[config.mk]
export PLATFORM = asap7
export DESIGN_NAME = axil_csr_master
export DESIGN_NICKNAME = d
export VERILOG_FILES = /design/src/rtl/axil_csr_master.sv
export SDC_FILE = /design/constraint.sdc
export NUM_CORES = 1
export LEC_CHECK = 0
export BUFFER_PORTS_ARGS = -buffer_cell BUFx2_ASAP7_75t_R
export CORE_ASPECT_RATIO = 0.5
export CORE_UTILIZATION = 34
export CORNER = TC
export DETAILED_ROUTE_END_ITERATION = 8
export GPL_ROUTABILITY_DRIVEN = 0
export GPL_TIMING_DRIVEN = 0
export MAX_ROUTING_LAYER = M5
export PLACE_DENSITY_LB_ADDON = 0.12
export SETUP_SLACK_MARGIN = 5.0
export SLEW_MARGIN = 10
export SYNTH_ARGS = -nofsm -noshare
export SYNTH_HDL_FRONTEND = slang
export SYNTH_SLANG_ARGS = --single-unit
[constraint.sdc]
# times in ps, capacitances in fF
create_clock -name clock -period 420 [get_ports clock]
set_clock_uncertainty 5 [all_clocks]
set_input_delay 63 -clock clock [delete_from_list [all_inputs] [get_ports clock]]
set_output_delay 63 -clock clock [all_outputs]
set_load 1 [all_outputs]
[src/rtl/axil_csr_master.sv]
// axil_csr_master: single-outstanding AXI4-Lite initiator that turns CSR commands into read/write
// transactions, with a response timeout that drains any late beat before accepting new work.
module axil_csr_master #(
    parameter int ADDRESS_WIDTH  = 32,
    parameter int DATA_WIDTH     = 32,
    parameter int TIMEOUT_CYCLES = 1024
) (
    input  logic                      clock,
    input  logic                      reset,
    input  logic                      cmd_valid,
    output logic                      cmd_ready,
    input  logic                      cmd_write,
    input  logic [ADDRESS_WIDTH-1:0]  cmd_address,
    input  logic [DATA_WIDTH-1:0]     cmd_write_data,
    input  logic [DATA_WIDTH/8-1:0]   cmd_strobe,
    output logic                      rsp_valid,
    input  logic                      rsp_ready,
    output logic [DATA_WIDTH-1:0]     rsp_read_data,
    output logic [1:0]                rsp_resp,
    output logic                      rsp_timeout,
    output logic                      busy,
    output logic                      AXIL_awvalid,
    input  logic                      AXIL_awready,
    output logic [ADDRESS_WIDTH-1:0]  AXIL_awaddr,
    output logic [2:0]                AXIL_awprot,
    output logic                      AXIL_wvalid,
    input  logic                      AXIL_wready,
    output logic [DATA_WIDTH-1:0]     AXIL_wdata,
    output logic [DATA_WIDTH/8-1:0]   AXIL_wstrb,
    input  logic                      AXIL_bvalid,
    output logic                      AXIL_bready,
    input  logic [1:0]                AXIL_bresp,
    output logic                      AXIL_arvalid,
    input  logic                      AXIL_arready,
    output logic [ADDRESS_WIDTH-1:0]  AXIL_araddr,
    output logic [2:0]                AXIL_arprot,
    input  logic                      AXIL_rvalid,
    output logic                      AXIL_rready,
    input  logic [DATA_WIDTH-1:0]     AXIL_rdata,
    input  logic [1:0]                AXIL_rresp
);
    localparam int CW = TIMEOUT_CYCLES > 0 ? $clog2(TIMEOUT_CYCLES + 1) : 1;

    typedef enum logic [2:0] {IDLE, WRITE, WRITE_RESP, READ, READ_RESP, RESPOND, DRAIN} state_t;

    state_t                  state, state_n;
    logic                    is_write;
    logic [CW-1:0]           cnt;
    logic                    cmd_fire, aw_fire, w_fire, b_fire, ar_fire, r_fire, rsp_fire;
    logic                    resp_fire, limit, enter_rsp;
    logic                    cmd_ready_n, busy_n, awvalid_n, wvalid_n, arvalid_n;
    logic                    bready_n, rready_n, rsp_valid_n, rsp_timeout_n;
    logic [1:0]              rsp_resp_n;
    logic [DATA_WIDTH-1:0]   rsp_read_data_n;

    assign AXIL_awprot = 3'b000;
    assign AXIL_arprot = 3'b000;
    assign cmd_fire  = cmd_valid & cmd_ready;
    assign aw_fire   = AXIL_awvalid & AXIL_awready;
    assign w_fire    = AXIL_wvalid & AXIL_wready;
    assign b_fire    = AXIL_bvalid & AXIL_bready;
    assign ar_fire   = AXIL_arvalid & AXIL_arready;
    assign r_fire    = AXIL_rvalid & AXIL_rready;
    assign rsp_fire  = rsp_valid & rsp_ready;
    assign resp_fire = is_write ? b_fire : r_fire;
    // A real beat in the same cycle as the limit wins over the timeout.
    assign limit     = TIMEOUT_CYCLES != 0 && cnt == CW'(TIMEOUT_CYCLES);

    always_ff @(posedge clock) begin
        if (reset) begin
            state         <= IDLE;
            is_write      <= 1'b0;
            cnt           <= '0;
            cmd_ready     <= 1'b0;
            busy          <= 1'b0;
            AXIL_awvalid  <= 1'b0;
            AXIL_wvalid   <= 1'b0;
            AXIL_arvalid  <= 1'b0;
            AXIL_bready   <= 1'b0;
            AXIL_rready   <= 1'b0;
            AXIL_awaddr   <= '0;
            AXIL_araddr   <= '0;
            AXIL_wdata    <= '0;
            AXIL_wstrb    <= '0;
            rsp_valid     <= 1'b0;
            rsp_resp      <= 2'b00;
            rsp_timeout   <= 1'b0;
            rsp_read_data <= '0;
        end else begin
            state         <= state_n;
            cnt           <= (state == WRITE_RESP || state == READ_RESP) ? cnt + CW'(1) : '0;
            cmd_ready     <= cmd_ready_n;
            busy          <= busy_n;
            AXIL_awvalid  <= awvalid_n;
            AXIL_wvalid   <= wvalid_n;
            AXIL_arvalid  <= arvalid_n;
            AXIL_bready   <= bready_n;
            AXIL_rready   <= rready_n;
            rsp_valid     <= rsp_valid_n;
            rsp_resp      <= rsp_resp_n;
            rsp_timeout   <= rsp_timeout_n;
            rsp_read_data <= rsp_read_data_n;
            if (cmd_fire) begin
                is_write    <= cmd_write;
                AXIL_awaddr <= cmd_address;
                AXIL_araddr <= cmd_address;
                AXIL_wdata  <= cmd_write_data;
                AXIL_wstrb  <= cmd_strobe;
            end
        end
    end

    always_comb begin
        state_n = state;
        case (state)
            IDLE:       state_n = cmd_fire ? (cmd_write ? WRITE : READ) : IDLE;
            WRITE:      state_n = ((~AXIL_awvalid | aw_fire) & (~AXIL_wvalid | w_fire)) ? WRITE_RESP : WRITE;
            WRITE_RESP: state_n = (b_fire | limit) ? RESPOND : WRITE_RESP;
            READ:       state_n = ar_fire ? READ_RESP : READ;
            READ_RESP:  state_n = (r_fire | limit) ? RESPOND : READ_RESP;
            RESPOND:    state_n = rsp_fire ? (rsp_timeout ? DRAIN : IDLE) : RESPOND;
            DRAIN:      state_n = resp_fire ? IDLE : DRAIN;
            default:    state_n = IDLE;
        endcase
    end

    // Outputs are computed one cycle ahead from the next state and registered.
    always_comb begin
        enter_rsp       = state_n == RESPOND && state != RESPOND;
        cmd_ready_n     = state_n == IDLE;
        busy_n          = state_n != IDLE;
        awvalid_n       = (cmd_fire & cmd_write) | (AXIL_awvalid & ~AXIL_awready);
        wvalid_n        = (cmd_fire & cmd_write) | (AXIL_wvalid & ~AXIL_wready);
        arvalid_n       = (cmd_fire & ~cmd_write) | (AXIL_arvalid & ~AXIL_arready);
        bready_n        = state_n == WRITE_RESP || (state_n == DRAIN && is_write);
        rready_n        = state_n == READ_RESP || (state_n == DRAIN && !is_write);
        rsp_valid_n     = state_n == RESPOND;
        rsp_timeout_n   = enter_rsp ? ~resp_fire : rsp_timeout;
        rsp_resp_n      = enter_rsp ? (~resp_fire ? 2'b10 : (is_write ? AXIL_bresp : AXIL_rresp)) : rsp_resp;
        rsp_read_data_n = enter_rsp ? (r_fire ? AXIL_rdata : '0) : rsp_read_data;
    end
endmodule

[asap7_excerpts/config.mk]
# Some lines of asap7/config.mk
# The design's config.mk overrides what is set with ?=.
export DONT_USE_CELLS          = *x1p*_ASAP7* *xp*_ASAP7*
export DONT_USE_CELLS          += SDF* ICG*
export MIN_ROUTING_LAYER       ?= M2
export MIN_CLK_ROUTING_LAYER   ?= M4
export MAX_ROUTING_LAYER       ?= M7
[asap7_excerpts/tech.lef]
# Some lines of asap7/lef/asap7_tech_1x_201209.lef
LAYER M2
  TYPE ROUTING ;
  DIRECTION HORIZONTAL ;
  WIDTH 0.018 ;
  PITCH 0.045 0.036 ;
END M2
LAYER M3
  TYPE ROUTING ;
  DIRECTION VERTICAL ;
  PITCH 0.036 ;
  WIDTH 0.018 ;
END M3
LAYER M4
  TYPE ROUTING ;
  DIRECTION HORIZONTAL ;
  PITCH 0.048 ;
  WIDTH 0.024 ;
END M4
LAYER M5
  TYPE ROUTING ;
  DIRECTION VERTICAL ;
  PITCH 0.048 ;
  WIDTH 0.024 ;
END M5
LAYER M6
  TYPE ROUTING ;
  DIRECTION HORIZONTAL ;
  PITCH 0.064 ;
  WIDTH 0.032 ;
END M6
LAYER M7
  TYPE ROUTING ;
  DIRECTION VERTICAL ;
  PITCH 0.064 ;
  WIDTH 0.032 ;
  TYPE ROUTING ;
  DIRECTION VERTICAL ;
END M7
# Some lines of asap7/lef/asap7sc7p5t_28_R_1x_220121a.lef
SITE asap7sc7p5t
  CLASS CORE ;
  SIZE 0.054 BY 0.270 ;
END asap7sc7p5t
[asap7_excerpts/setRC.tcl]
# Some lines of asap7/setRC.tcl
# kohm/um and fF/um, for estimates until the routed wires are extracted.
set_layer_rc -layer M2 -resistance 4.62311E-02 -capacitance 1.84542E-01
set_layer_rc -layer M3 -resistance 3.63251E-02 -capacitance 1.53955E-01
set_layer_rc -layer M4 -resistance 2.03083E-02 -capacitance 1.89434E-01
set_layer_rc -layer M5 -resistance 1.93005E-02 -capacitance 1.71593E-01
set_layer_rc -layer M6 -resistance 1.18619E-02 -capacitance 1.76146E-01
set_layer_rc -layer M7 -resistance 1.25311E-02 -capacitance 1.47030E-01
set_wire_rc -signal -resistance 3.23151E-02 -capacitance 1.73323E-01
set_wire_rc -clock -resistance 5.13971E-02 -capacitance 1.44549E-01
[asap7_excerpts/cells.lib]
/* Parts of the Liberty data used for synthesis and timing (excerpt, values as in the source).
   Cells: for some kinds of gate, the type with the most total area after synthesis (run 1). Some
   cells of the worst setup path after synthesis (run 1) are included. Some of that path's arcs have
   their delay table, in full. Of an arc's conditions, only those that set its delay on the path are
   kept. The other tables are samples, cut to their first index points. Units and nominal
   conditions, the same in each file, are given once. Other cells, attributes and tables are
   omitted. */
/* asap7/lib/NLDM/asap7sc7p5t_AO_RVT_TT_nldm_211120.lib.gz */
library (asap7sc7p5t_AO_RVT_TT_nldm_211120) {
  delay_model : table_lookup;
  capacitive_load_unit (1,ff);
  leakage_power_unit : "1pW";
  time_unit : "1ps";
  voltage_unit : "1V";
  nom_temperature : 25;
  nom_voltage : 0.7;
  operating_conditions (PVT_0P7V_25C) {
    process : 1;
    temperature : 25;
    voltage : 0.7;
  }
  lu_table_template (delay_template_7x7_x1) {
    variable_1 : input_net_transition;
    variable_2 : total_output_net_capacitance;
  }
  cell (AO21x2_ASAP7_75t_R) {
    area : 0.10206;
    pin (Y) {
      direction : output;
      function : "(A1 * A2) + (B)";
      timing () {
        related_pin : "B";
        timing_sense : positive_unate;
        timing_type : combinational;
        when : "(!A1 * A2)";
        cell_rise (delay_template_7x7_x1) {
          index_1 ("5, 10, 20, 40, 80, 160, 320");
          index_2 ("1.44, 2.88, 5.76, 11.52, 23.04, 46.08, 92.16");
          values ( \
            "15.6328, 18.9114, 24.8906, 36.4369, 59.3044, 104.916, 196.065", \
            "17.4474, 20.7418, 26.7015, 38.2107, 61.1493, 106.752, 197.889", \
            "20.6927, 23.9607, 29.9539, 41.5236, 64.4069, 110.035, 201.192", \
            "25.7721, 29.0122, 35.1681, 46.7278, 69.6303, 115.288, 206.426", \
            "32.6044, 36.0854, 42.1554, 53.7693, 76.815, 122.396, 213.526", \
            "41.605, 45.3627, 51.5856, 63.1861, 86.0922, 131.777, 223.035", \
            "52.6921, 56.9721, 63.6187, 75.3216, 98.082, 143.785, 235.046" \
          );
        }
      }
    }
    pin (A1) {
      direction : input;
      capacitance : 0.556339;
    }
    pin (A2) {
      direction : input;
      capacitance : 0.5718;
    }
    pin (B) {
      direction : input;
      capacitance : 0.572446;
    }
  }
}
/* asap7/lib/NLDM/asap7sc7p5t_OA_RVT_TT_nldm_211120.lib.gz */
library (asap7sc7p5t_OA_RVT_TT_nldm_211120) {
  lu_table_template (delay_template_7x7_x1) {
    variable_1 : input_net_transition;
    variable_2 : total_output_net_capacitance;
  }
  cell (OA211x2_ASAP7_75t_R) {
    area : 0.11664;
    leakage_power () {
      value : 158.446;
    }
    pin (Y) {
      direction : output;
      function : "(A1 * B * C) + (A2 * B * C)";
      timing () {
        related_pin : "C";
        timing_sense : positive_unate;
        timing_type : combinational;
        when : "(A1 * !A2 * B)";
        cell_rise (delay_template_7x7_x1) {
          index_1 ("5, 10, 20, 40, 80, 160, 320");
          index_2 ("1.44, 2.88, 5.76, 11.52, 23.04, 46.08, 92.16");
          values ( \
            "27.2437, 31.3882, 38.2983, 50.5156, 73.6664, 119.301, 210.298", \
            "28.2983, 32.4518, 39.37, 51.6055, 74.7399, 120.387, 211.38", \
            "30.1584, 34.3029, 41.2192, 53.4413, 76.5944, 122.238, 213.232", \
            "33.4002, 37.5604, 44.5144, 56.7526, 79.9123, 125.55, 216.543", \
            "38.5294, 42.7933, 49.8346, 62.2113, 85.4581, 131.087, 222.085", \
            "45.4182, 49.867, 57.1032, 69.62, 92.9274, 138.727, 229.762", \
            "53.3619, 58.2769, 65.7964, 78.5854, 102.041, 147.791, 239.04" \
          );
        }
      }
    }
    pin (A1) {
      direction : input;
      capacitance : 0.488092;
    }
    pin (A2) {
      direction : input;
      capacitance : 0.516908;
    }
    pin (B) {
      direction : input;
      capacitance : 0.393812;
    }
    pin (C) {
      direction : input;
      capacitance : 0.404454;
    }
  }
}
/* asap7/lib/NLDM/asap7sc7p5t_SEQ_RVT_TT_nldm_220123.lib */
library (asap7sc7p5t_SEQ_RVT_TT_nldm_220123) {
  power_lut_template (passive_power_template_7x1) {
    variable_1 : input_transition_time;
  }
  cell (DFFHQNx1_ASAP7_75t_R) {
    area : 0.2916;
    leakage_power () {
      value : 229.737;
    }
    pin (QN) {
      direction : output;
      function : "IQN";
    }
    pin (CLK) {
      direction : input;
      capacitance : 0.474736;
      internal_power () {
        when : "(!D * !QN)";
        fall_power (passive_power_template_7x1) {
          index_1 ("5, 10, 20");
          values ( \
            "0.573837, 0.570405, 0.564506" \
          );
        }
      }
    }
    pin (D) {
      direction : input;
      capacitance : 0.558822;
    }
    ff (IQN,IQNN) {
      clocked_on : "CLK";
      next_state : "!D";
    }
  }
}
/* asap7/lib/NLDM/asap7sc7p5t_SIMPLE_RVT_TT_nldm_211120.lib.gz */
library (asap7sc7p5t_SIMPLE_RVT_TT_nldm_211120) {
  lu_table_template (delay_template_7x7_x1) {
    variable_1 : input_net_transition;
    variable_2 : total_output_net_capacitance;
  }
  cell (AND5x1_ASAP7_75t_R) {
    area : 0.11664;
    pin (Y) {
      direction : output;
      function : "(A * B * C * D * E)";
      timing () {
        related_pin : "E";
        timing_sense : positive_unate;
        timing_type : combinational;
        cell_rise (delay_template_7x7_x1) {
          index_1 ("5, 10, 20, 40, 80, 160, 320");
          index_2 ("5.76, 11.52, 23.04, 46.08, 92.16, 184.32, 368.64");
          values ( \
            "60.6385, 84.1885, 129.857, 220.712, 402.285, 765.358, 1491.16", \
            "61.6169, 85.1596, 130.832, 221.673, 403.258, 766.331, 1492.13", \
            "63.2084, 86.7433, 132.407, 223.264, 404.848, 767.922, 1493.72", \
            "65.7611, 89.3145, 134.986, 225.854, 407.423, 770.498, 1496.3", \
            "69.8445, 93.4479, 139.169, 230.035, 411.609, 774.541, 1500.48", \
            "75.2529, 99.0913, 145.077, 236.026, 417.502, 780.467, 1506.36", \
            "82.703, 106.835, 152.879, 243.945, 425.784, 788.803, 1514.52" \
          );
        }
      }
    }
    pin (A) {
      direction : input;
      capacitance : 0.515454;
    }
    pin (B) {
      direction : input;
      capacitance : 0.467662;
    }
    pin (C) {
      direction : input;
      capacitance : 0.466734;
    }
    pin (D) {
      direction : input;
      capacitance : 0.468173;
    }
    pin (E) {
      direction : input;
      capacitance : 0.505024;
    }
  }
  cell (OR3x1_ASAP7_75t_R) {
    area : 0.08748;
    leakage_power () {
      value : 98.7865;
    }
    pin (Y) {
      direction : output;
      function : "(A) + (B) + (C)";
    }
    pin (A) {
      direction : input;
      capacitance : 0.591509;
    }
    pin (B) {
      direction : input;
      capacitance : 0.553062;
    }
    pin (C) {
      direction : input;
      capacitance : 0.553348;
    }
  }
}
* Use of the excerpt's cells after synthesis (run 1) *
instances and area
  library cell                   count  area (µm²)
  DFFHQNx1                       126    36.742
  OA211x2                        71     8.281
  OR3x1                          81     7.086
  AO21x2                         31     3.164
  AND5x1                         3      0.350
  types not in the excerpt (28)  370    27.804
  all cells                      682    83.427

* Worst setup path after synthesis (run 1), arc by arc *
Ideal clock, no wire load.

launch
  kind = reg2reg
  clock arrival at the launching flip-flop = 0.0 ps

arc by arc
  library cell  timing arc  transitions  slew at the input (ps)  fanout  output load (fF)  arc delay (ps)
  DFFHQNx1      CLK->QN     rise->rise   0.0                     4       3.06              58.8
  AND4x1        D->Y        rise->rise   38.6                    1       0.51              33.2
  AND5x1        E->Y        rise->rise   13.2                    3       1.69              45.5
  AO21x2        A2->Y       rise->rise   25.2                    4       2.84              29.9
  AND5x1        B->Y        rise->rise   18.1                    4       2.51              46.8
  OA211x2       C->Y        rise->rise   31.8                    1       1.20              31.4
  BUFx6f        A->Y        rise->rise   13.5                    10      7.52              21.3
  BUFx3         A->Y        rise->rise   15.3                    10      5.49              25.1
  AND4x1        C->Y        rise->rise   20.3                    1       0.57              31.1
  AO21x2        B->Y        rise->rise   13.5                    1       0.56              16.6

end of the path
  arrival time = 339.7 ps
  data required time = 397.9 ps
  setup slack = 58.2 ps

==> PnR_summary.wiki, run 1 <==
{| class="wikitable"
! Metric !! Value
|-
| Area growth from synthesis to final layout || 34.7%
|-
| Data required time at the worst endpoint || 480 ps
|-
| Predominant post-synthesis flop cell || DFFHQNx1_ASAP7_75t_R
|-
| Final-report max-slew violation count || 0
|-
| Net load switching power || 0.379 mW
|-
| Number of global-route vias before repair || 6,545
|-
| Worst-margin pin slew || 68.5 ps
|-
| Total of fill cells in the finished design || 1,257
|-
| Wirelength per Cell || 2.00 um
|-
| Count of pins on the block boundary || 263
|-
| Initial DRC count || 125
|-
| Critical path class || flop to flop
|-
| Wire length reported by the detailed router || 2110 um
|-
| Commonest cells after routing, fill and taps aside || 335 x BUFx2_ASAP7_75t_R, 126 x DFFHQNx1_ASAP7_75t_R, 119 x INVx1_ASAP7_75t_R
|-
| Area of the core || 239 um2
|-
| Type of destination of the critical path || flop
|-
| Crit start category || flop
|-
| Aggregate global routing overflow || 0
|-
| Diodes inserted || 0
|-
| Most common cell after layout, fill and taps aside || BUFx2_ASAP7_75t_R
|-
| Vias after detailed routing || 6,783
|-
| Top Family by Delay on Critical Path || simple AND/OR/NAND/NOR gates
|-
| Quantity of hold-fixing buffers added after cts || 0
|-
| Cell area after technology mapping || 83.4 um2
|-
| Yosys warning count || 1
|-
| Number of endpoints failing setup at the final stage || 0
|-
| Final critical path time including I/O delays and setup || 388 ps
|-
| Area taken by flip-flops and latches || 36.7 um2
|-
| Quantity of gates resized following cts || 0
|-
| Total placed cells including tap cells || 1,022
|-
| Share of post-route cells with drive strength above 1 || 52.3%
|-
| Multi-input logic area || 34.3 um2
|-
| Maximum fanout along the worst path || 10
|-
| Relative contribution of sequential cells to total power || 33.6%
|-
| Final-layout setup total negative slack || 0 ps
|-
| Part of the total power dissipated in the clock network || 38.8%
|-
| RSZ-0062 raised after global routing || no
|-
| Final period utilization || 92.3%
|-
| Post-synthesis register bit count || 126
|-
| Final Hold Violating Endpoints || 0
|-
| Status || finished, final reports clean
|-
| Post-route ant nets || 0
|-
| Critical path's largest stage delay || 65 ps
|-
| Worst hold-check path type || input pin to flop
|-
| Standard cell with the maximum stage delay on the critical path || DFFHQNx1_ASAP7_75t_R
|-
| Internal Dissipation || 1.03 mW
|-
| Root buffer cell || BUFx8_ASAP7_75t_R
|-
| Count of distinct cell types in the synthesized netlist || 33
|-
| Number of rows created at floorplan || 40
|-
| # Post-CTS Setup Buffers || 0
|-
| Asr flop ratio synth || 0%
|-
| Power density of the placed cells || 12,500 mW/mm2
|-
| Mean instance size in the synthesized netlist || 0.122 um2
|-
| Width of the die || 24.2 um
|-
| Cell Count, Final, Fillers Out || 1,054
|-
| Dpl hpwl || 1650 um
|-
| Ordered cell list for the critical path || AND4x1 -> AND5x1 -> AO21x2 -> AND5x1 -> OA211x2 -> BUFx6f -> BUFx3 -> AND4x1 -> AO21x2
|-
| Net total in the final layout || 1,075
|-
| Relative slew slack || 78.6%
|-
| Vertical die dimension || 13.1 um
|-
| Buffers on Ports || 255
|-
| Maximum number of pins on one net before global-route repair || 17
|-
| Clock-pin slew reported for the worst setup and hold paths after clock tree synthesis || 12 ps
|-
| Gate count after technology mapping || 682
|-
| Worst-case vdd ir drop || 0.00827 V
|-
| Peak Freq || 2.58 GHz
|-
| Number of CTS-inserted buffers || 17
|-
| Detailed-route vias per instance || 6.44
|-
| Clock sink total || 126
|-
| Clock latency on the worst-skew pair || 77 ps
|-
| Leak pwr || 117 nW
|-
| Number of maximum-capacitance violations || 0
|-
| Post-synthesis sequential area ratio || 44.0%
|-
| Critical path arrival || 447 ps
|-
| Switching Share || 27.0%
|-
| Total global-route track usage || 10.6%
|-
| Count of TritonRoute iterations in the first routing pass || 4
|-
| Portion of total power attributed to combinational logic || 27.5%
|-
| Count of buffer and inverter cells on the critical path || 2
|-
| CTS Buffer Depth || 2
|-
| Initial core utilization || 35.0%
|-
| Number of H-tree levels || 4
|-
| TritonCTS clock tree || built
|-
| Global-route wire length before repair || 3190 um
|-
| Die area || 316 um2
|-
| DRC violations left || 0
|}
## through the flow
step	utilization [%]	instance area [um2]	hold WS, ps	power, mW	setup slack, ps
CTS	47.1	112	7.78	1.42	33.3
global route	47.1	112	8.18	1.45	19.4
global placement	43.8	105	53.7	0.872	33.5
finish	47.1	112	11.0	1.41	32.5
detailed placement	43.8	105	54.9	0.872	34.7
floorplan	-	83.6	51.6	0.745	58.2
## layer usage
| metal | global-route usage [%] | vias to the layer above | wire, um |
|---|---|---|---|
| M1 | - | 2791 | - |
| M2 | 17.2 | 3400 | 850 |
| M3 | 13.8 | 397 | 873 |
| M4 | 3.74 | 195 | 176 |
| M5 | 5.65 | 0 | 213 |
| M6 | - | 0 | 0 |
| M7 | - | - | 0 |
## tightest hold or removal path, delay by kind of cell
family	cells	cell delay, ps
AND/OR/NAND/NOR	1	8
buffers and inverters	1	15
AO/OA/AOI/OAI	1	20
## cells by family (layout without fill, tap and decap cells)
group                  count (synthesis)  after routing  synth area share (%)
other                                  1              6                0.0524
flip-flops                           126            126                  44.0
AND/OR/NAND/NOR                      216            216                  23.6
XOR/XNOR                               2              2                 0.384
buffers and inverters                210            497                  14.8
AO/OA/AOI/OAI                        127            127                  17.1
## power by group through the flow
stage	clock network, mW	registers (mW)	logic (mW)
floorplan	0	0.480	0.265
global placement	0	0.483	0.390
global route	0.567	0.475	0.409
detailed placement	0	0.482	0.390
finish	0.546	0.473	0.387
CTS	0.553	0.473	0.391
## registers in the layout, indices dropped and copies added (netlist names), 2 cells and up
| register | flops |
|---|---|
| rsp_resp | 2 |
| state | 3 |
| rsp_read_data | 32 |
| AXIL_wdata | 32 |
| AXIL_wstrb | 4 |
| cnt | 11 |
| AXIL_araddr | 32 |
## cells in the mapped netlist (all sizes together), types with 2 or more instances
master,count,area (um2)
DFFHQN,126,36.7
INV,120,5.26
BUF,90,7.09
OR3,81,7.09
OA211,71,8.28
NOR2,43,3.76
AO21,39,3.86
AND4,36,3.67
AND3,19,1.66
AND2,13,1.14
NAND2,12,1.11
OA21,6,0.612
OR2,6,0.525
OAI21,4,0.467
AND5,3,0.350
XOR2,2,0.321
## worst paths after layout
kind                       startpoint                             to  slack, ps  cells past startpoint
max reg2reg         cnt[9]$_SDFF_PP0_  rsp_read_data[5]$_SDFFE_PP0P_         32                      9
max                 cnt[9]$_SDFF_PP0_  rsp_read_data[5]$_SDFFE_PP0P_         32                      9
min reg2reg  rsp_resp[1]$_SDFFE_PP0P_       rsp_resp[1]$_SDFFE_PP0P_         55                      1
min                      AXIL_awready        AXIL_awvalid$_SDFF_PP0_         11                      3
## cell type report
class / count / area share [%]
clock inverter: 5 / 0.324
clock buffer: 27 / 6.64
buffer: 90 / 6.30
multi-input combinational: 345 / 30.5
tie: 6 / 0.233
sequential: 126 / 32.7
timing repair buffer: 255 / 16.5
tap: 80 / 2.08
inverter: 120 / 4.68
Note: power is estimated with default switching activity, not from simulation.
==> run 2, diff against run 1 <==
==> constraint.sdc (replaced) <==
# times in ps, capacitances in fF
create_clock -name clock -period 440 [get_ports clock]
set_clock_uncertainty 5 [all_clocks]
set_input_delay 44 -clock clock [delete_from_list [all_inputs] [get_ports clock]]
set_output_delay 44 -clock clock [all_outputs]
set_load 1 [all_outputs]
==> PnR_summary.wiki, run 2 (same netlist as run 1, synthesis figures left out) <==
{| class="wikitable"
! Metric !! Value
|-
| Maximum number of pins on one net before global-route repair || 17 (unchanged)
|-
| DRC violations left || 0 (unchanged)
|-
| Crit start category || flop
|-
| Worst hold-check path type || input pin to flop
|-
| Final-report max-slew violation count || 0 (unchanged)
|-
| Multi-input logic area || 34.3 um2 (unchanged)
|-
| Count of TritonRoute iterations in the first routing pass || 4 (unchanged)
|-
| Final critical path time including I/O delays and setup || 388 ps (+0.537 ps)
|-
| Final period utilization || 88.2% (-4.1 points)
|-
| Reg2Reg Setup Slack || 52 ps (+19 ps)
|-
| Final Hold Violating Endpoints || 0 (unchanged)
|-
| Number of rows created at floorplan || 40 (unchanged)
|-
| CTS Buffer Depth || 2 (unchanged)
|-
| Number of global-route vias before repair || 6,677 (+2.0%)
|-
| Width of the die || 24.2 um (unchanged)
|-
| Data required time at the worst endpoint || 499 ps (+20 ps)
|-
| Worst-margin pin slew || 67.6 ps (-0.827 ps)
|-
| Critical path's largest stage delay || 65 ps (about the same)
|-
| Standard cell with the maximum stage delay on the critical path || DFFHQNx1_ASAP7_75t_R
|-
| Diodes inserted || 0 (unchanged)
|-
| # Post-CTS Setup Buffers || 0 (unchanged)
|-
| Last element of the critical path || rsp_read_data[18]$_SDFFE_PP0P_
|-
| Wire length reported by the detailed router || 2140 um (+1.3%)
|-
| Critical path arrival || 447 ps (about the same)
|-
| Status || finished, final reports clean
|-
| Number of CTS-inserted buffers || 17 (unchanged)
|-
| Number of endpoints failing setup at the final stage || 0 (unchanged)
|-
| Area of the core || 239 um2 (unchanged)
|-
| Area taken by flip-flops and latches || 36.7 um2 (unchanged)
|-
| Type of destination of the critical path || flop
|-
| Total placed cells including tap cells || 1,022 (unchanged)
|-
| Die area || 316 um2 (unchanged)
|-
| Critical path class || flop to flop
|-
| Root buffer cell || BUFx8_ASAP7_75t_R
|-
| Leak pwr || 119 nW (+2.1%)
|-
| Initial DRC count || 135 (+8.0%)
|-
| Count of pins on the block boundary || 263 (unchanged)
|-
| Power density of the placed cells || 11,700 mW/mm2 (-6.3%)
|-
| Number of maximum-capacitance violations || 0 (unchanged)
|-
| Endpoint of the most critical register-to-register path || rsp_read_data[18]$_SDFFE_PP0P_
|-
| Area growth from synthesis to final layout || 37.9%
|-
| Clock-pin slew reported for the worst setup and hold paths after clock tree synthesis || 12 ps (about the same)
|-
| Net total in the final layout || 1,111 (+3.3%)
|-
| Cell Count, Final, Fillers Out || 1,090 (+3.4%)
|-
| Clock sink total || 126 (unchanged)
|-
| Worst hold slack || 6.63 ps (-4.33 ps)
|-
| Vias after detailed routing || 6,897 (+1.7%)
|-
| Wirelength per Cell || 1.96 um (-2.0%)
|-
| R2R depth || 9 (unchanged)
|-
| Worst-case vdd ir drop || 0.00794 V (-4.0%)
|-
| Commonest cells after routing, fill and taps aside || 371 x BUFx2_ASAP7_75t_R, 126 x DFFHQNx1_ASAP7_75t_R, 119 x INVx1_ASAP7_75t_R
|-
| Dpl hpwl || 1650 um (unchanged)
|-
| Peak Freq || 2.58 GHz (-0.14%)
|-
| Aggregate global routing overflow || 0 (unchanged)
|-
| Global-route wire length before repair || 3240 um (+1.7%)
|-
| Share of post-route cells with drive strength above 1 || 54.0% (+1.7 points)
|-
| Buffers on Ports || 255 (unchanged)
|-
| TritonCTS clock tree || built
|-
| Most common cell after layout, fill and taps aside || BUFx2_ASAP7_75t_R
|-
| Initial core utilization || 35.0% (unchanged)
|-
| RR Startpoint || cnt[9]$_SDFF_PP0_
|-
| Clock latency on the worst-skew pair || 78 ps (about the same)
|-
| RSZ-0062 raised after global routing || no
|-
| Relative slew slack || 78.9% (+0.26 points)
|-
| Vertical die dimension || 13.1 um (unchanged)
|-
| Largest registers || AXIL_araddr x32, AXIL_wdata x32, rsp_read_data x32
|-
| Post-route ant nets || 0 (unchanged)
|-
| Detailed-route vias per instance || 6.33 (-1.7%)
|-
| Total global-route track usage || 10.7% (+0.16 points)
|-
| Number of H-tree levels || 4 (unchanged)
|-
| Total of fill cells in the finished design || 1,254 (-0.24%)
|-
| Ordered cell list for the critical path || AND4x1 -> AND5x1 -> AO21x2 -> AND5x1 -> OA211x2 -> BUFx6f -> BUFx3 -> AND4x1 -> AO21x2
|-
| Final-layout setup total negative slack || 0 ps (unchanged)
|-
| Startpoint of the most critical setup path || cnt[9]$_SDFF_PP0_
|-
| Maximum fanout along the worst path || 10 (unchanged)
|}
## run 2: through the flow
stage	setup WS (ps)	instance area, um2	util, %	total power [mW]
floorplan	78.2	83.6	-	0.711
global placement	53.5	105	43.8	0.833
detailed placement	54.7	105	43.8	0.833
CTS	53.3	115	48.2	1.36
global route	39.4	115	48.2	1.39
finish	52.0	115	48.2	1.35
## run 2: timing repair
item                                   4_1_cts  5_1_grt
hold buffers                                36        0
gates resized for setup                      0        0
endpoints found under the hold margin       35        0
## run 2: worst max-delay path: cells and delay by family (launching register included)
kind                   cells  cell delay (ps)
AO/OA/AOI/OAI              3               83
buffers and inverters      2               50
flip-flops                 1               65
AND/OR/NAND/NOR            4              168
## run 2: layer usage
metal | wire, um | track usage [%] | share of wire, %
M2 | 856 | 17.5 | 40
M7 | 0 | - | 0
M4 | 175 | 3.72 | 8.2
M6 | 0 | - | 0
M5 | 213 | 5.67 | 9.9
M3 | 895 | 14.2 | 42
## run 2: how the worst min path moves through the flow
stage | startpoint | endpoint | slack (ps) | cells past startpoint
2_1_floorplan | rsp_resp[1]$_SDFFE_PP0P_ | rsp_resp[1]$_SDFFE_PP0P_ | 52 | 1
3_5_place_dp | rsp_resp[1]$_SDFFE_PP0P_ | rsp_resp[1]$_SDFFE_PP0P_ | 55 | 1
6_report | reset | rsp_read_data[31]$_SDFFE_PP0P_ | 7 | 3
3_3_place_gp | rsp_resp[1]$_SDFFE_PP0P_ | rsp_resp[1]$_SDFFE_PP0P_ | 54 | 1
5_1_grt | AXIL_awready | AXIL_awvalid$_SDFF_PP0_ | 4 | 4
4_1_cts | reset | rsp_read_data[31]$_SDFFE_PP0P_ | 3 | 3
## run 2: area by class of cell
class | instances | area share (%)
sequential | 126 | 31.9
multi-input combinational | 345 | 29.8
buffer | 90 | 6.16
tie | 6 | 0.228
tap | 80 | 2.03
clock inverter | 5 | 0.317
timing repair buffer | 291 | 18.4
inverter | 120 | 4.58
clock buffer | 27 | 6.49
## run 2: power by group
group	switching [mW]	leakage [nW]	internal [mW]
clock	0.162	12.0	0.360
combinational	0.183	79.3	0.192
sequential	0.0186	27.9	0.433
total	0.364	119	0.984
==> run 3, diff against run 2 <==
--- a/config.mk
+++ b/config.mk
@@ -5,8 +5,10 @@
 export SDC_FILE = /design/constraint.sdc
 export NUM_CORES = 1
 export LEC_CHECK = 0
+export ABC_AREA = 1
 export BUFFER_PORTS_ARGS = -buffer_cell BUFx2_ASAP7_75t_R
 export CORE_ASPECT_RATIO = 0.5
+export CORE_MARGIN = 1.2
 export CORE_UTILIZATION = 34
 export CORNER = TC
 export DETAILED_ROUTE_END_ITERATION = 8
==> PnR_summary.wiki, run 3 <==
{| class="wikitable"
! Metric !! Value
|-
| # Post-CTS Setup Buffers || 0 (unchanged)
|-
| Relative contribution of sequential cells to total power || 34.0% (+0.5 points)
|-
| Cell types occupying the most area after synthesis || DFFHQNx1_ASAP7_75t_R 39%, OA21x2_ASAP7_75t_R 15%, NAND3x1_ASAP7_75t_R 7.5%
|-
| Count of TritonRoute iterations in the first routing pass || 2 (-2)
|-
| RR Startpoint || is_write$_SDFFE_PP0P_
|-
| Post-synthesis register bit count || 126 (unchanged)
|-
| Maximum fanout along the worst path || 10 (unchanged)
|-
| Asr flop ratio synth || 0% (unchanged)
|-
| Top cell type by total area after synthesis || DFFHQNx1_ASAP7_75t_R
|-
| Cell area after technology mapping || 94.1 um2 (+13%)
|-
| Part of the total power dissipated in the clock network || 40.1% (+1.4 points)
|-
| Share of post-route cells with drive strength above 1 || 56.5% (+2.5 points)
|-
| Diodes inserted || 0 (unchanged)
|-
| Top Family by Delay on Critical Path || simple AND/OR/NAND/NOR gates
|-
| Internal Dissipation || 0.884 mW (-10%)
|-
| Commonest cells after routing, fill and taps aside || 458 x BUFx2_ASAP7_75t_R, 141 x INVx1_ASAP7_75t_R, 141 x OA21x2_ASAP7_75t_R
|-
| Post-route ant nets || 0 (unchanged)
|-
| RSZ-0062 raised after global routing || no
|-
| Power density of the placed cells || 9190 mW/mm2 (-22%)
|-
| DRC violations left || 0 (unchanged)
|-
| Post-synthesis sequential area ratio || 39.1% (-5.0 points)
|-
| Total of fill cells in the finished design || 1,448 (+15%)
|-
| Mean instance size in the synthesized netlist || 0.123 um2 (+0.90%)
|-
| Launch point of the worst hold path || cmd_write_data[8]
|-
| Worst-case vdd ir drop || 0.00356 V (-55%)
|-
| Area growth from synthesis to final layout || 40.1%
|-
| Number of H-tree levels || 4 (unchanged)
|-
| Root buffer cell || BUFx8_ASAP7_75t_R
|-
| Ordered cell list for the critical path || INVx2 -> NOR2x1 -> NOR2x1 -> OAI21x1 -> NOR2x1 -> NAND2x1 -> NOR2x2 -> BUFx6f -> NAND3x1 -> AOI21x1
|-
| Dpl hpwl || 1860 um (+13%)
|-
| Count of distinct cell types in the synthesized netlist || 27 (-18%)
|-
| Clock sink total || 126 (unchanged)
|-
| Critical path arrival || 397 ps (-51 ps)
|-
| Net load switching power || 0.326 mW (-10%)
|-
| Worst-margin pin slew || 71.4 ps (+3.75 ps)
|-
| Relative slew slack || 77.7% (-1.2 points)
|-
| Fin util || 48.4% (+0.19 points)
|-
| Initial core utilization || 34.6% (-0.41 points)
|-
| Die area || 367 um2 (+16%)
|-
| Width of the die || 25.9 um (+7.3%)
|-
| Multi-input logic area || 43.5 um2 (+27%)
|-
| Final critical path time including I/O delays and setup || 336 ps (-52.3 ps)
|-
| Gate count after technology mapping || 762 (+12%)
|-
| Area of the core || 272 um2 (+14%)
|-
| Number of CTS-inserted buffers || 17 (unchanged)
|-
| Peak Freq || 2.98 GHz (+16%)
|-
| Status || finished, final reports clean
|-
| TritonCTS clock tree || built
|-
| Worst hold-check path type || input pin to flop
|-
| Most common cell type on the critical path || NOR2x1_ASAP7_75t_R
|-
| Global-route wire length before repair || 3820 um (+18%)
|-
| Number of global-route vias before repair || 7,841 (+17%)
|-
| Maximum number of pins on one net before global-route repair || 17 (unchanged)
|-
| Detailed-route vias per instance || 6.09 (-3.7%)
|-
| Crit start category || flop
|-
| Leading cell types by count after synthesis || 141 x INVx1_ASAP7_75t_R, 141 x OA21x2_ASAP7_75t_R, 126 x DFFHQNx1_ASAP7_75t_R
|-
| Number of maximum-capacitance violations || 0 (unchanged)
|-
| Initial DRC count || 71 (-47%)
|-
| Area taken by flip-flops and latches || 36.7 um2 (unchanged)
|-
| Number of endpoints failing setup at the final stage || 0 (unchanged)
|-
| Final-report max-slew violation count || 0 (unchanged)
|-
| Data required time at the worst endpoint || 501 ps (+2 ps)
|-
| Most common cell after layout, fill and taps aside || BUFx2_ASAP7_75t_R
|-
| Vias after detailed routing || 7,708 (+12%)
|-
| Quantity of gates resized following cts || 0 (unchanged)
|-
| CTS Buffer Depth || 2 (unchanged)
|-
| Predominant post-synthesis flop cell || DFFHQNx1_ASAP7_75t_R
|-
| Count of pins on the block boundary || 263 (unchanged)
|-
| Yosys warning count || 1 (unchanged)
|-
| Final Hold Violating Endpoints || 0 (unchanged)
|-
| Wire length reported by the detailed router || 2460 um (+15%)
|-
| Net total in the final layout || 1,282 (+15%)
|-
| Final-layout setup total negative slack || 0 ps (unchanged)
|-
| Vertical die dimension || 14.2 um (+8.3%)
|-
| Buffers on Ports || 255 (unchanged)
|-
| Clock-pin slew reported for the worst setup and hold paths after clock tree synthesis || 12 ps (about the same)
|-
| Aggregate global routing overflow || 0 (unchanged)
|-
| Wirelength per Cell || 1.95 um (-0.83%)
|-
| Largest registers || AXIL_araddr x32, AXIL_wdata x32, rsp_read_data x32
|-
| Clock latency on the worst-skew pair || 78 ps (about the same)
|-
| Switching Share || 27.0% (about the same)
|-
| Count of buffer and inverter cells on the critical path || 2 (unchanged)
|-
| Fraction of synthesized cell area taken by the top area cell type || 39.1% (-5.0 points)
|-
| Type of destination of the critical path || flop
|-
| Leak pwr || 133 nW (+11%)
|-
| Portion of total power attributed to combinational logic || 25.9% (-1.9 points)
|-
| Standard cell with the maximum stage delay on the critical path || DFFHQNx1_ASAP7_75t_R
|-
| Final period utilization || 76.3% (-12 points)
|-
| Critical path class || flop to flop
|-
| Critical path's largest stage delay || 79 ps (+14 ps)
|-
| Startpoint of the most critical setup path || is_write$_SDFFE_PP0P_
|-
| Total global-route track usage || 10.8% (+0.039 points)
|-
| Number of rows created at floorplan || 43 (+7.5%)
|}
-- run 3: metrics by stage --
stage | setup slack [ps] | std cells | area (um2) | power, mW | hold slack, ps
2_1_floorplan | 130 | 767 | 94.3 | 0.625 | 49.8
3_3_place_gp | 108 | 1108 | 115 | 0.716 | 58.2
3_5_place_dp | 105 | 1108 | 115 | 0.716 | 58.8
4_1_cts | 104 | 1263 | 132 | 1.22 | 0.140
5_1_grt | 85.9 | 1265 | 132 | 1.25 | 0.0377
6_report | 104 | 1265 | 132 | 1.21 | 3.50
-- run 3: final timing paths --
kind | slack (ps) | endpoint | cells after the start
max | 104 | rsp_read_data[26]$_SDFFE_PP0P_ | 10
min | 3 | AXIL_wdata[8]$_SDFFE_PP0P_ | 3
max reg2reg | 104 | rsp_read_data[26]$_SDFFE_PP0P_ | 10
min reg2reg | 58 | rsp_read_data[3]$_SDFFE_PP0P_ | 3
-- run 3: cell type report --
type | instances | share of cell area (%)
multi-input cells | 399 | 33.0
flip-flops and latches | 126 | 27.9
repair buffers | 382 | 21.1
plain buffers | 88 | 5.45
clock buffers | 27 | 5.22
inverters | 148 | 5.01
well taps | 86 | 1.90
tie cells | 6 | 0.199
clock inverters | 3 | 0.166
-- run 3: repair_timing --
action / 4_1_cts / 5_1_grt
setup endpoints to repair: 0 / 0
hold buffers: 125 / 2
hold endpoints to repair: 74 / 2
-- run 3: cells by family after synthesis --
group,Yosys count,share of synthesized area [%]
buffers and inverters,236,14.6
XOR/XNOR,1,0.171
flip-flops,126,39.1
AO/OA/AOI/OAI,233,26.5
other,1,0.0465
AND/OR/NAND/NOR,165,19.5
-- run 3: power by group through the flow --
stage          clock (mW)  combinational [mW]  sequential [mW]
2_1_floorplan           0               0.206            0.419
3_3_place_gp            0               0.296            0.420
3_5_place_dp            0               0.296            0.420
4_1_cts             0.492               0.316            0.411
5_1_grt             0.504               0.331            0.412
6_report            0.486               0.314            0.411
-- run 3: worst min-delay path, stage by stage --
cell	delay, ps
BUFx2_ASAP7_75t_R	16
BUFx2_ASAP7_75t_R	17
OA21x2_ASAP7_75t_R	22
-- run 3: layer usage --
metal / global-route usage, % / routed length, um
M7: - / 0
M3: 16.2 / 1150
M6: - / 0
M5: 4.93 / 224
M2: 16.2 / 935
M4: 3.36 / 152
